File: src/rtl/fb_write_sched.sv
// Write-port scheduler for the frame buffer: arbitrates game pixel writes against a full-frame clear engine.
// Optional FB_VBLANK_SYNC_EN holds each clear until the next falling edge of vsync_n.
module fb_write_sched #(
   parameter int AW       = 16,
   parameter int DW       = 6,
   parameter int SCREEN_X = 184,
   parameter int SCREEN_Y = 184
) (
   input  logic          clk,
   input  logic          rst,
   input  logic          vsync_n,
   input  logic          clr_start,
   input  logic [DW-1:0] clr_color,
   output logic          clr_busy,
   output logic          clr_done,
   input  logic          req_valid,
   input  logic [AW-1:0] req_addr,
   input  logic [DW-1:0] req_data,
   output logic          req_ready,
   output logic          req_oob,
   output logic [AW-1:0] mem_addr,
   output logic [DW-1:0] mem_data,
   output logic          mem_we
);

   localparam int unsigned   N         = SCREEN_X * SCREEN_Y;
   localparam logic [AW:0]   N_EXT     = (AW+1)'(N);
   localparam logic [AW-1:0] LAST_ADDR = AW'(N - 1);

   localparam logic [1:0] ST_IDLE    = 2'd0;
   localparam logic [1:0] ST_CLEAR   = 2'd1;
`ifdef FB_VBLANK_SYNC_EN
   localparam logic [1:0] ST_WAIT_VB = 2'd2;
`endif

   logic [1:0]    state;
   logic [AW-1:0] cnt;
   logic [DW-1:0] clr_col;
   logic          addr_in_range;
   logic          vsync_fall;

   // Widened compare so a frame filling the whole address space still works
   assign addr_in_range = ({1'b0, req_addr} < N_EXT);

`ifdef FB_VBLANK_SYNC_EN
   logic vsync_q;

   always_ff @(posedge clk) begin
      if (rst) vsync_q <= 1'b0;
      else     vsync_q <= vsync_n;
   end

   assign vsync_fall = vsync_q & ~vsync_n;
`else
   logic unused_vsync;
   assign unused_vsync = vsync_n;
   assign vsync_fall   = 1'b0;
`endif

   // clr_start wins over a same-cycle request, so requests are refused rather than dropped
   assign req_ready = ~rst & ~clr_start & (state == ST_IDLE);
   assign clr_busy  = (state != ST_IDLE);

   // During CLEAR, mem_addr always equals cnt: the start edge already registers address 0
   always_ff @(posedge clk) begin
      if (rst) begin
         state    <= ST_IDLE;
         cnt      <= '0;
         clr_col  <= '0;
         mem_addr <= '0;
         mem_data <= '0;
         mem_we   <= 1'b0;
         clr_done <= 1'b0;
         req_oob  <= 1'b0;
      end else begin
         mem_we   <= 1'b0;
         clr_done <= 1'b0;
         req_oob  <= 1'b0;
         case (state)
            ST_IDLE: begin
               if (clr_start) begin
                  clr_col <= clr_color;
                  cnt     <= '0;
`ifdef FB_VBLANK_SYNC_EN
                  state   <= ST_WAIT_VB;
`else
                  state    <= ST_CLEAR;
                  mem_we   <= 1'b1;
                  mem_addr <= '0;
                  mem_data <= clr_color;
`endif
               end else if (req_valid) begin
                  if (addr_in_range) begin
                     mem_we   <= 1'b1;
                     mem_addr <= req_addr;
                     mem_data <= req_data;
                  end else begin
                     req_oob <= 1'b1;
                  end
               end
            end
            ST_CLEAR: begin
               if (cnt == LAST_ADDR) begin
                  state    <= ST_IDLE;
                  clr_done <= 1'b1;
               end else begin
                  cnt      <= cnt + 1'b1;
                  mem_we   <= 1'b1;
                  mem_addr <= cnt + 1'b1;
                  mem_data <= clr_col;
               end
            end
`ifdef FB_VBLANK_SYNC_EN
            // An edge in the clr_start cycle is ignored because we are not yet in this state
            ST_WAIT_VB: begin
               if (vsync_fall) begin
                  state    <= ST_CLEAR;
                  mem_we   <= 1'b1;
                  mem_addr <= '0;
                  mem_data <= clr_col;
               end
            end
`endif
            default: state <= ST_IDLE;
         endcase
      end
   end

endmodule

File: config.mk
export PLATFORM = ihp-sg13g2
export DESIGN_NAME = fb_write_sched
export DESIGN_NICKNAME = d
export VERILOG_FILES = /design/src/rtl/fb_write_sched.sv
export SDC_FILE = /design/constraint.sdc
export NUM_CORES = 1
export LEC_CHECK = 0
export BUFFER_PORTS_ARGS = -buffer_cell sg13g2_buf_2
export CAP_MARGIN = 15
export CORE_ASPECT_RATIO = 0.75
export CORE_UTILIZATION = 57
export CTS_BUF_LIST = sg13g2_buf_8
export DETAILED_ROUTE_END_ITERATION = 10
export PLACE_DENSITY_LB_ADDON = 0.12
export SYNTH_ARGS = -nofsm -noshare
export SYNTH_HDL_FRONTEND = slang
export SYNTH_SLANG_ARGS = --single-unit
export TNS_END_PERCENT = 30
File: constraint.sdc
create_clock -name clk -period 1.65 [get_ports clk]
set_clock_uncertainty 0.2 [all_clocks]
set_input_delay 0.33 -clock clk [delete_from_list [all_inputs] [get_ports clk]]
set_output_delay 0.33 -clock clk [all_outputs]
set_load 0.02 [all_outputs]
Word-level counts from Yosys, hierarchy flattened:

Cells that the tools add are included.

* add/subtract/negate cells: 1
* $lt $le $gt $ge: 1
* equal/unequal tests: 7
* mux-type cells: 22
* bitwise gates (word level): 7
* reductions and logical operators: 9

Operator list (count)
* 2-to-1 mux 16 bit: 5
* case mux 16 bit (2 select lines): 2
* 2-to-1 mux 6 bit: 4
* adder 16 x 1 -> 16 bit, second input constant: 1
* equality test 16 bit, second input constant: 1
* < comparator 16 bit, second input constant: 1
* case mux 6 bit (2 select lines): 1
* 2-to-1 mux 1 bit: 6
* != test 2 bit, second input constant: 3
* != test 3 bit, second input constant: 2
* NOT 1 bit: 5
* 2-to-1 mux 2 bit: 2
* case mux 2 bit (2 select lines): 1
* AND reduction 2 bit: 2
* AND reduction 4 bit: 1
* nonzero test 2 bit: 2
* OR reduction 4 bit: 1
* AND reduction 3 bit: 1
* AND 1 bit: 2
* equality test 2 x 1 -> 1 bit, second input constant: 1
* zero test 2 bit: 1
* case mux 1 bit (2 select lines): 1
* OR reduction 2 bit: 1

* register bits: 49
* bits of input ports: 33
* output and inout bits: 27
* word-level logic and storage cells: 55

Longest topological paths before layout:

Gate-level depths: netlist of run 1.

* depth in word-level cells: 5
* mapped depth: 8
* gate-level depth less buffers: 5

Worst setup path before layout of run 1:

OpenSTA, ideal clock, no wires.

* path type: register to register
* start point: register state[0]
* end point: register mem_addr[10]
* setup time: 0.139 ns
* data arrival time: 1.044 ns
* required time: 1.311 ns
* slack: 0.267 ns
* stages on the path, launching flop included: 8
* path buffers: 2
* clock period less this slack: 1.383 ns
* path through: dfrbpq_1 -> nand2b_1 -> nor4_2 -> and4_1 -> buf_8 -> buf_16 -> a221oi_1 -> a221oi_1

* word-level cells in the longest chain between the ends: 3
* elaborated cells on any way between the ends: 8
* classes of those cells: 4 x eq/ne; 1 x mux; 3 x reduce/logical

RTL lines
* start: declaration: line 36 `logic [1:0] state;`
* start signal: assignment: line 67 `state <= ST_IDLE;`
* start signal: assignment: line 87 `state <= ST_CLEAR;`
* start signal: assignment: line 104 `state <= ST_IDLE;`
* equality test 2 x 1 -> 1 bit or zero test 2 bit (tied branches): line 79 `case (state)`
* != test 2 bit (no line), or another cell as far along
* AND reduction 4 bit (no line)
* end signal: assignment: line 95 `mem_addr <= req_addr;`
* end signal: assignment: line 109 `mem_addr <= cnt + 1'b1;`
* end: declaration: line 21 `output logic [AW-1:0] mem_addr,`

Several ways; a longest one is shown, not always the timed one.
A chain may end at the register's enable or synchronous reset.

Final worst setup path of run 1:

* start point: register cnt[10]
* end point: register mem_addr[12]

* word-level cells in the longest chain between the ends: 3
* elaborated cells on any way between the ends: 6
* classes of those cells: 1 x add/sub; 2 x eq/ne; 2 x mux; 1 x reduce/logical

RTL lines
* start: declaration: line 37 `logic [AW-1:0] cnt;`
* start signal: assignment: line 107 `cnt <= cnt + 1'b1;`
* adder 16 x 1 -> 16 bit or equality test 16 bit (tied branches): line 109, 103
* 2-to-1 mux 16 bit or != test 2 bit (tied branches)
* case mux 16 bit (2 select lines) or AND reduction 4 bit (tied branches)

Several ways; a longest one is shown, not always the timed one. The select of a mux whose other input is x is not followed.

==> results.json, run 1 <==
{
  "start_util_pct": 58.7,
  "syn2layout_area_growth_pct": 24.4,
  "ir_worst_vdd_mv": 6.36,
  "synth_area_leaders": "dfrbpq_1 47%, a21oi_1 8.1%, nand2_1 6.8%, a221oi_1 4.3%, o21ai_1 3.6%",
  "crit_start": "cnt[10]",
  "drt_iter0_drc": 166,
  "n_antenna_cell": 0,
  "synth_most_common_cell": "dfrbpq_1",
  "grtUsageTotal_pct": 8.91,
  "r2r_cells": 6,
  "clk_pin_slew_ps": 30,
  "wl_um": 10600,
  "grt_pass1_wl_um": 17000,
  "nNetsFinal": 493,
  "slew_headroom_pct": 87.1,
  "port_buffers": 58,
  "final.period_utilization_pct": 97.9,
  "synth_top_cell_by_area": "dfrbpq_1",
  "nFillCells": 431,
  "status": "complete, no violations",
  "yosysSeqAreaShare_pct": 46.7,
  "antenna_found_initial": 0,
  "layout-drive-gt1-share_pct": 19.2,
  "endpoint": "mem_addr[12]",
  "setup_viol": 0,
  "coreArea_sq_um": 8570,
  "synth_cells": 322,
  "drv_fanout": 0,
  "taps": 0,
  "fin_total_pwr_mw": 2.60,
  "cap_violations": 0,
  "path_max_fanout": 8,
  "synth_area_sq_um": 5030,
  "drc": 0,
  "min_period_ps": 1610,
  "gr-total-overflow": 0,
  "reg2reg_from": "cnt[10]",
  "p_leak_nw": 171,
  "first_global_vias": 2796,
  "drtPass1Iterations": 4,
  "placed_area_sq_um": 6020,
  "worst_pin_slew_ps": 324,
  "hold_violations": 0,
  "timing.fmax_mhz": 619,
  "die_height_um": 116,
  "clock_path_buffers": 2,
  "routedWlPerCell_um": 23.0,
  "final_area_sq_um": 6260,
  "numCtsBuffers": 9,
  "r2r-end": "mem_addr[12]",
  "grt_start_max_net_pins": 9,
  "cts.sinks": 48,
  "die_w_um": 144,
  "setup.worst_path.class": "reg2reg",
  "cts-hold-fix-buffers": 0,
  "io_pins": 60,
  "drtAntennaViolNets": 0,
  "dp_hpwl_um": 8590,
  "viasPerCell": 5.75,
  "ys_top_cells_by_count": "48 x dfrbpq_1, 47 x nand2_1, 45 x a21oi_1",
  "dieArea_sq_um": 16700,
  "worstPathArrival_ps": 1450,
  "cts_max_level": 3,
  "num_rows": 21,
  "ys_types": 33,
  "gp_congestion": 0.454,
  "ys_warn_count": 1,
  "syn_avg_cell_area_sq_um": 15.6,
  "start_kind": "flop",
  "yosysTopAreaCellShare_pct": 46.7,
  "rrSetupSlack_ps": 40,
  "root_buffer": "buf_8",
  "insertion_delay_ps": 170,
  "cts_tree": "built",
  "hold_path_class": "reg2reg",
  "slew_viol_final": 0,
  "synth_top_flop_cell": "dfrbpq_1",
  "powerDensity_nw_per_um2": 415,
  "crit_required_ps": 1480,
  "vias": 2635,
  "crit_path_end_kind": "flop",
  "synth-seq-cells": 48
}
[worst min path at each step]
stage / slack, ps / start / cells past startpoint / to
after global placement: 80 / mem_addr[2] / 2 / mem_addr[2]
after CTS: 90 / mem_addr[7] / 2 / mem_addr[7]
after global routing: 120 / clr_color[5] / 3 / clr_col[5]
final: 90 / mem_addr[7] / 2 / mem_addr[7]
after detailed placement: 90 / mem_addr[7] / 2 / mem_addr[7]
after floorplan: 80 / clr_col[0] / 2 / clr_col[0]
[cells by family after synthesis]
logic type | share of synthesized area [%]
and+or+nand+nor | 23.5
AOI/OAI and AO/OA | 18.9
DFF | 46.7
buffers and inverters | 6.95
xor gates and xnor gates | 3.46
muxes | 0.360
other | 0.144
[metrics by stage]
step                      utilization (%)  instances  hold WS (ps)  setup TNS [ps]  worst slack [ps]
after global placement               70.2        447          82.9               0              73.6
after CTS                            72.7        456          94.7               0              51.4
after global routing                 73.0        458           119           -8.44             -7.80
after detailed placement             70.2        447          87.3           -22.7             -22.7
after floorplan                         -        369          77.7               0               267
final                                73.0        458          92.6               0              35.4
[sequential cells by signal, summed over array words and instances (netlist names)]
register,flops
mem_data,6
mem_we,1
mem_addr,16
cnt,16
clr_done,1
req_oob,1
state,1
clr_col,6
[cell usage in the layout (no fill, tap or decap)]
master and n:
nor3_2 1, nand3_1 10, buf_2 62, nand4_1 6, or2_2 1, dfrbpq_1 48
a221oi_1 15, xnor2_1 5, and3_1 1, nor2b_1 3, buf_8 12, o21ai_1 20
xor2_1 7, nand2_1 47, nand2b_1 5, nor2_1 14, inv_1 17, tiehi 48
buf_1 33, a21oi_2 2, mux2_1 1, nor4_2 4, and4_1 5, or2_1 1
nor3_1 18, a21oi_1 45, buf_4 4, nor4_1 5, nor2_2 1, nand2_2 1
a21o_1 9, and2_1 7
[layout make-up]
class	instances	area, sq um	area share (%)
Tie cell	48	348	5.56
Clock buffer	9	212	3.39
Timing Repair Buffer	102	931	14.9
Sequential cell	48	2350	37.6
Inverter	17	92.5	1.48
Multi-Input combinational cell	234	2330	37.1
[timing repair]
action | CTS | global route
gates resized for setup | 0 | 2
setup endpoints to repair | 0 | 21
setup buffers | 0 | 2
[worst max-delay path: stages (launching register included)]
cell and delay (ps):
dfrbpq_1 210, inv_1 70, nor4_1 290, and4_1 270, buf_1 180, a221oi_1 90, a221oi_1 160
[report_power, final]
group / switching [mW] / internal, mW
sequential: 0.0155 / 1.64
clock: 0.286 / 0.401
combinational: 0.157 / 0.102
total: 0.459 / 2.14
[per-layer routing]
layer   part of all wire [%]  up-vias  track usage (%)  wire (um)
Metal5                     0        -                0          0
Metal3                    48       71             15.4       5030
Metal2                    49     1166             20.6       5170
Metal4                   3.3        0            0.188        352
Metal1                     -     1398                -          -
(Power assumes the default switching activity.)
==> inputs of run 2 (changes only) <==
--- a/config.mk
+++ b/config.mk
@@ -8,9 +8,11 @@
 export BUFFER_PORTS_ARGS = -buffer_cell sg13g2_buf_2
 export CAP_MARGIN = 15
 export CORE_ASPECT_RATIO = 0.75
-export CORE_UTILIZATION = 57
+export CORE_UTILIZATION = 61
 export CTS_BUF_LIST = sg13g2_buf_8
+export CTS_CLUSTER_SIZE = 8
 export DETAILED_ROUTE_END_ITERATION = 10
+export HOLD_SLACK_MARGIN = 0.03
 export PLACE_DENSITY_LB_ADDON = 0.12
 export SYNTH_ARGS = -nofsm -noshare
 export SYNTH_HDL_FRONTEND = slang
==> constraint.sdc (replaced) <==
create_clock -name clk -period 2 [get_ports clk]
set_clock_uncertainty 0.2 [all_clocks]
set_input_delay 0.4 -clock clk [delete_from_list [all_inputs] [get_ports clk]]
set_output_delay 0.4 -clock clk [all_outputs]
set_load 0.02 [all_outputs]
==> results.json, run 2 (same netlist as run 1, synthesis figures left out) <==
{
  "clk_pin_slew_ps": 30,
  "dp_hpwl_um": 8460,
  "timing.fmax_mhz": 576,
  "routedWlPerCell_um": 23.6,
  "hold_path_end": "mem_addr[4]",
  "min_period_ps": 1740,
  "hold_violations": 0,
  "reg2reg_from": "cnt[0]",
  "mostFrequentLayoutCell": "buf_2",
  "worstHoldStart": "mem_addr[4]",
  "antenna_found_initial": 0,
  "drv_fanout": 0,
  "r2r_cells": 7,
  "start_kind": "flop",
  "cp_slowest_cell": "dfrbpq_1",
  "setup.worst_path.class": "reg2reg",
  "vias": 2610,
  "setup_viol": 0,
  "grt_pass1_wl_um": 17100,
  "multi_input_area_sq_um": 2330,
  "nNetsFinal": 480,
  "postCtsSetupRepairBufs": 0,
  "whs_path_depth": 2,
  "crit_required_ps": 1840,
  "status": "complete, no violations",
  "io_pins": 60,
  "cts_max_level": 3,
  "cap_violations": 0,
  "num_rows": 20,
  "final_cell_mix": "58 x buf_2, 48 x dfrbpq_1, 48 x tiehi",
  "rsz0062_at_grt": "no",
  "layout-drive-gt1-share_pct": 17.3,
  "taps": 0,
  "grtUsageTotal_pct": 9.68,
  "worst_pin_slew_ps": 447,
  "first_global_vias": 2681,
  "rrSetupSlack_ps": 260,
  "comb_power_share_pct": 9.5,
  "syn2layout_area_growth_pct": 20.8,
  "setup_tns_ps": 0,
  "clock_path_buffers": 2,
  "placed_area_sq_um": 5870,
  "r2r-end": "mem_addr[15]",
  "crit_path_end_kind": "flop",
  "ir_worst_vdd_mv": 3.00,
  "crit_family": "simple AND/OR/NAND/NOR gates",
  "die_w_um": 140,
  "hold_slack_ps": 89.7,
  "drc": 0,
  "p_seq_share_pct": 63.7,
  "p_int_mw": 1.75,
  "largestRegisters": "cnt (16), mem_addr (16)",
  "numCtsBuffers": 9,
  "drt_iter0_drc": 182,
  "cts_tree": "built",
  "final_area_sq_um": 6080,
  "worstPathArrival_ps": 1580,
  "cts-hold-fix-buffers": 0,
  "die_height_um": 114,
  "clockPowerShare_pct": 26.8,
  "gr-total-overflow": 0,
  "hold_path_class": "reg2reg",
  "path_cells": "nand4_1, buf_1, buf_1, nor4_1, xnor2_1, nand2b_1, a221oi_1",
  "final.period_utilization_pct": 86.8,
  "fin_total_pwr_mw": 2.14,
  "slew_viol_final": 0,
  "insertion_delay_ps": 180,
  "crit_top_cell": "buf_1",
  "powerDensity_nw_per_um2": 352,
  "post_cts_resized": 0,
  "p_switching_uw": 385,
  "path_max_fanout": 8,
  "worst_path_largest_cell_delay_ps": 260,
  "gp_congestion": 0.465,
  "critical_path_buf_inv_count": 2,
  "start_util_pct": 63.6,
  "coreArea_sq_um": 7910,
  "wl_um": 10500,
  "drtPass1Iterations": 4,
  "root_buffer": "buf_8",
  "switching_share_pct": 18.0,
  "grt_start_max_net_pins": 9,
  "n_antenna_cell": 0,
  "slew_headroom_pct": 82.2,
  "port_buffers": 58,
  "viasPerCell": 5.87,
  "regArea_sq_um": 2350,
  "p_leak_nw": 144,
  "dieArea_sq_um": 15900,
  "cts.sinks": 48,
  "nFillCells": 364,
  "drtAntennaViolNets": 0
}
## run 2: changes by cell type in the layout (fill, tap and decap cells not counted), sizes merged
cell	previous run	this run
buf	111	98
## run 2: through the flow
| step | setup WS [ps] | util (%) | cells |
|---|---|---|---|
| floorplan | 553 | - | 369 |
| global placement | 267 | 74.2 | 436 |
| detailed placement | 230 | 74.2 | 436 |
| CTS | 307 | 76.9 | 445 |
| global route | 153 | 76.9 | 445 |
| finish | 264 | 76.9 | 445 |
## run 2: worst max path at each step
stage	startpoint	endpoint	cells past startpoint
floorplan	clr_start	mem_addr[3]	8
global placement	clr_start	mem_data[1]	8
detailed placement	req_addr[14]	mem_data[1]	8
CTS	cnt[0]	mem_addr[15]	7
global route	cnt[0]	mem_addr[15]	7
finish	cnt[0]	mem_addr[15]	7
## run 2: power groups by stage
| stage | clock (mW) | combinational, mW | sequential (mW) |
|---|---|---|---|
| 2_1_floorplan | 0 | 0.0985 | 1.39 |
| 3_5_place_dp | 0 | 0.200 | 1.37 |
| 4_1_cts | 0.578 | 0.201 | 1.36 |
| 5_1_grt | 0.617 | 0.224 | 1.37 |
| 3_3_place_gp | 0 | 0.195 | 1.37 |
| 6_report | 0.574 | 0.202 | 1.36 |
## run 2: layout make-up
cell class	instances	area share [%]
clock buffer	9	3.49
inverter	17	1.52
multi-input combinational	234	38.2
sequential	48	38.7
tie	48	5.73
timing repair buffer	89	12.4
## run 2: worst min-delay path, delay by kind of cell, from the launching register on
kind | cells | cell delay [ps]
AO/OA/AOI/OAI | 1 | 40
flip-flops | 1 | 170
AND/OR/NAND/NOR | 1 | 40
## run 2: per-layer routing
metal   wire length [um]  track usage [%]
Metal4               318                0
Metal3              4890             15.2
Metal5                 0                0
Metal2              5310             24.9
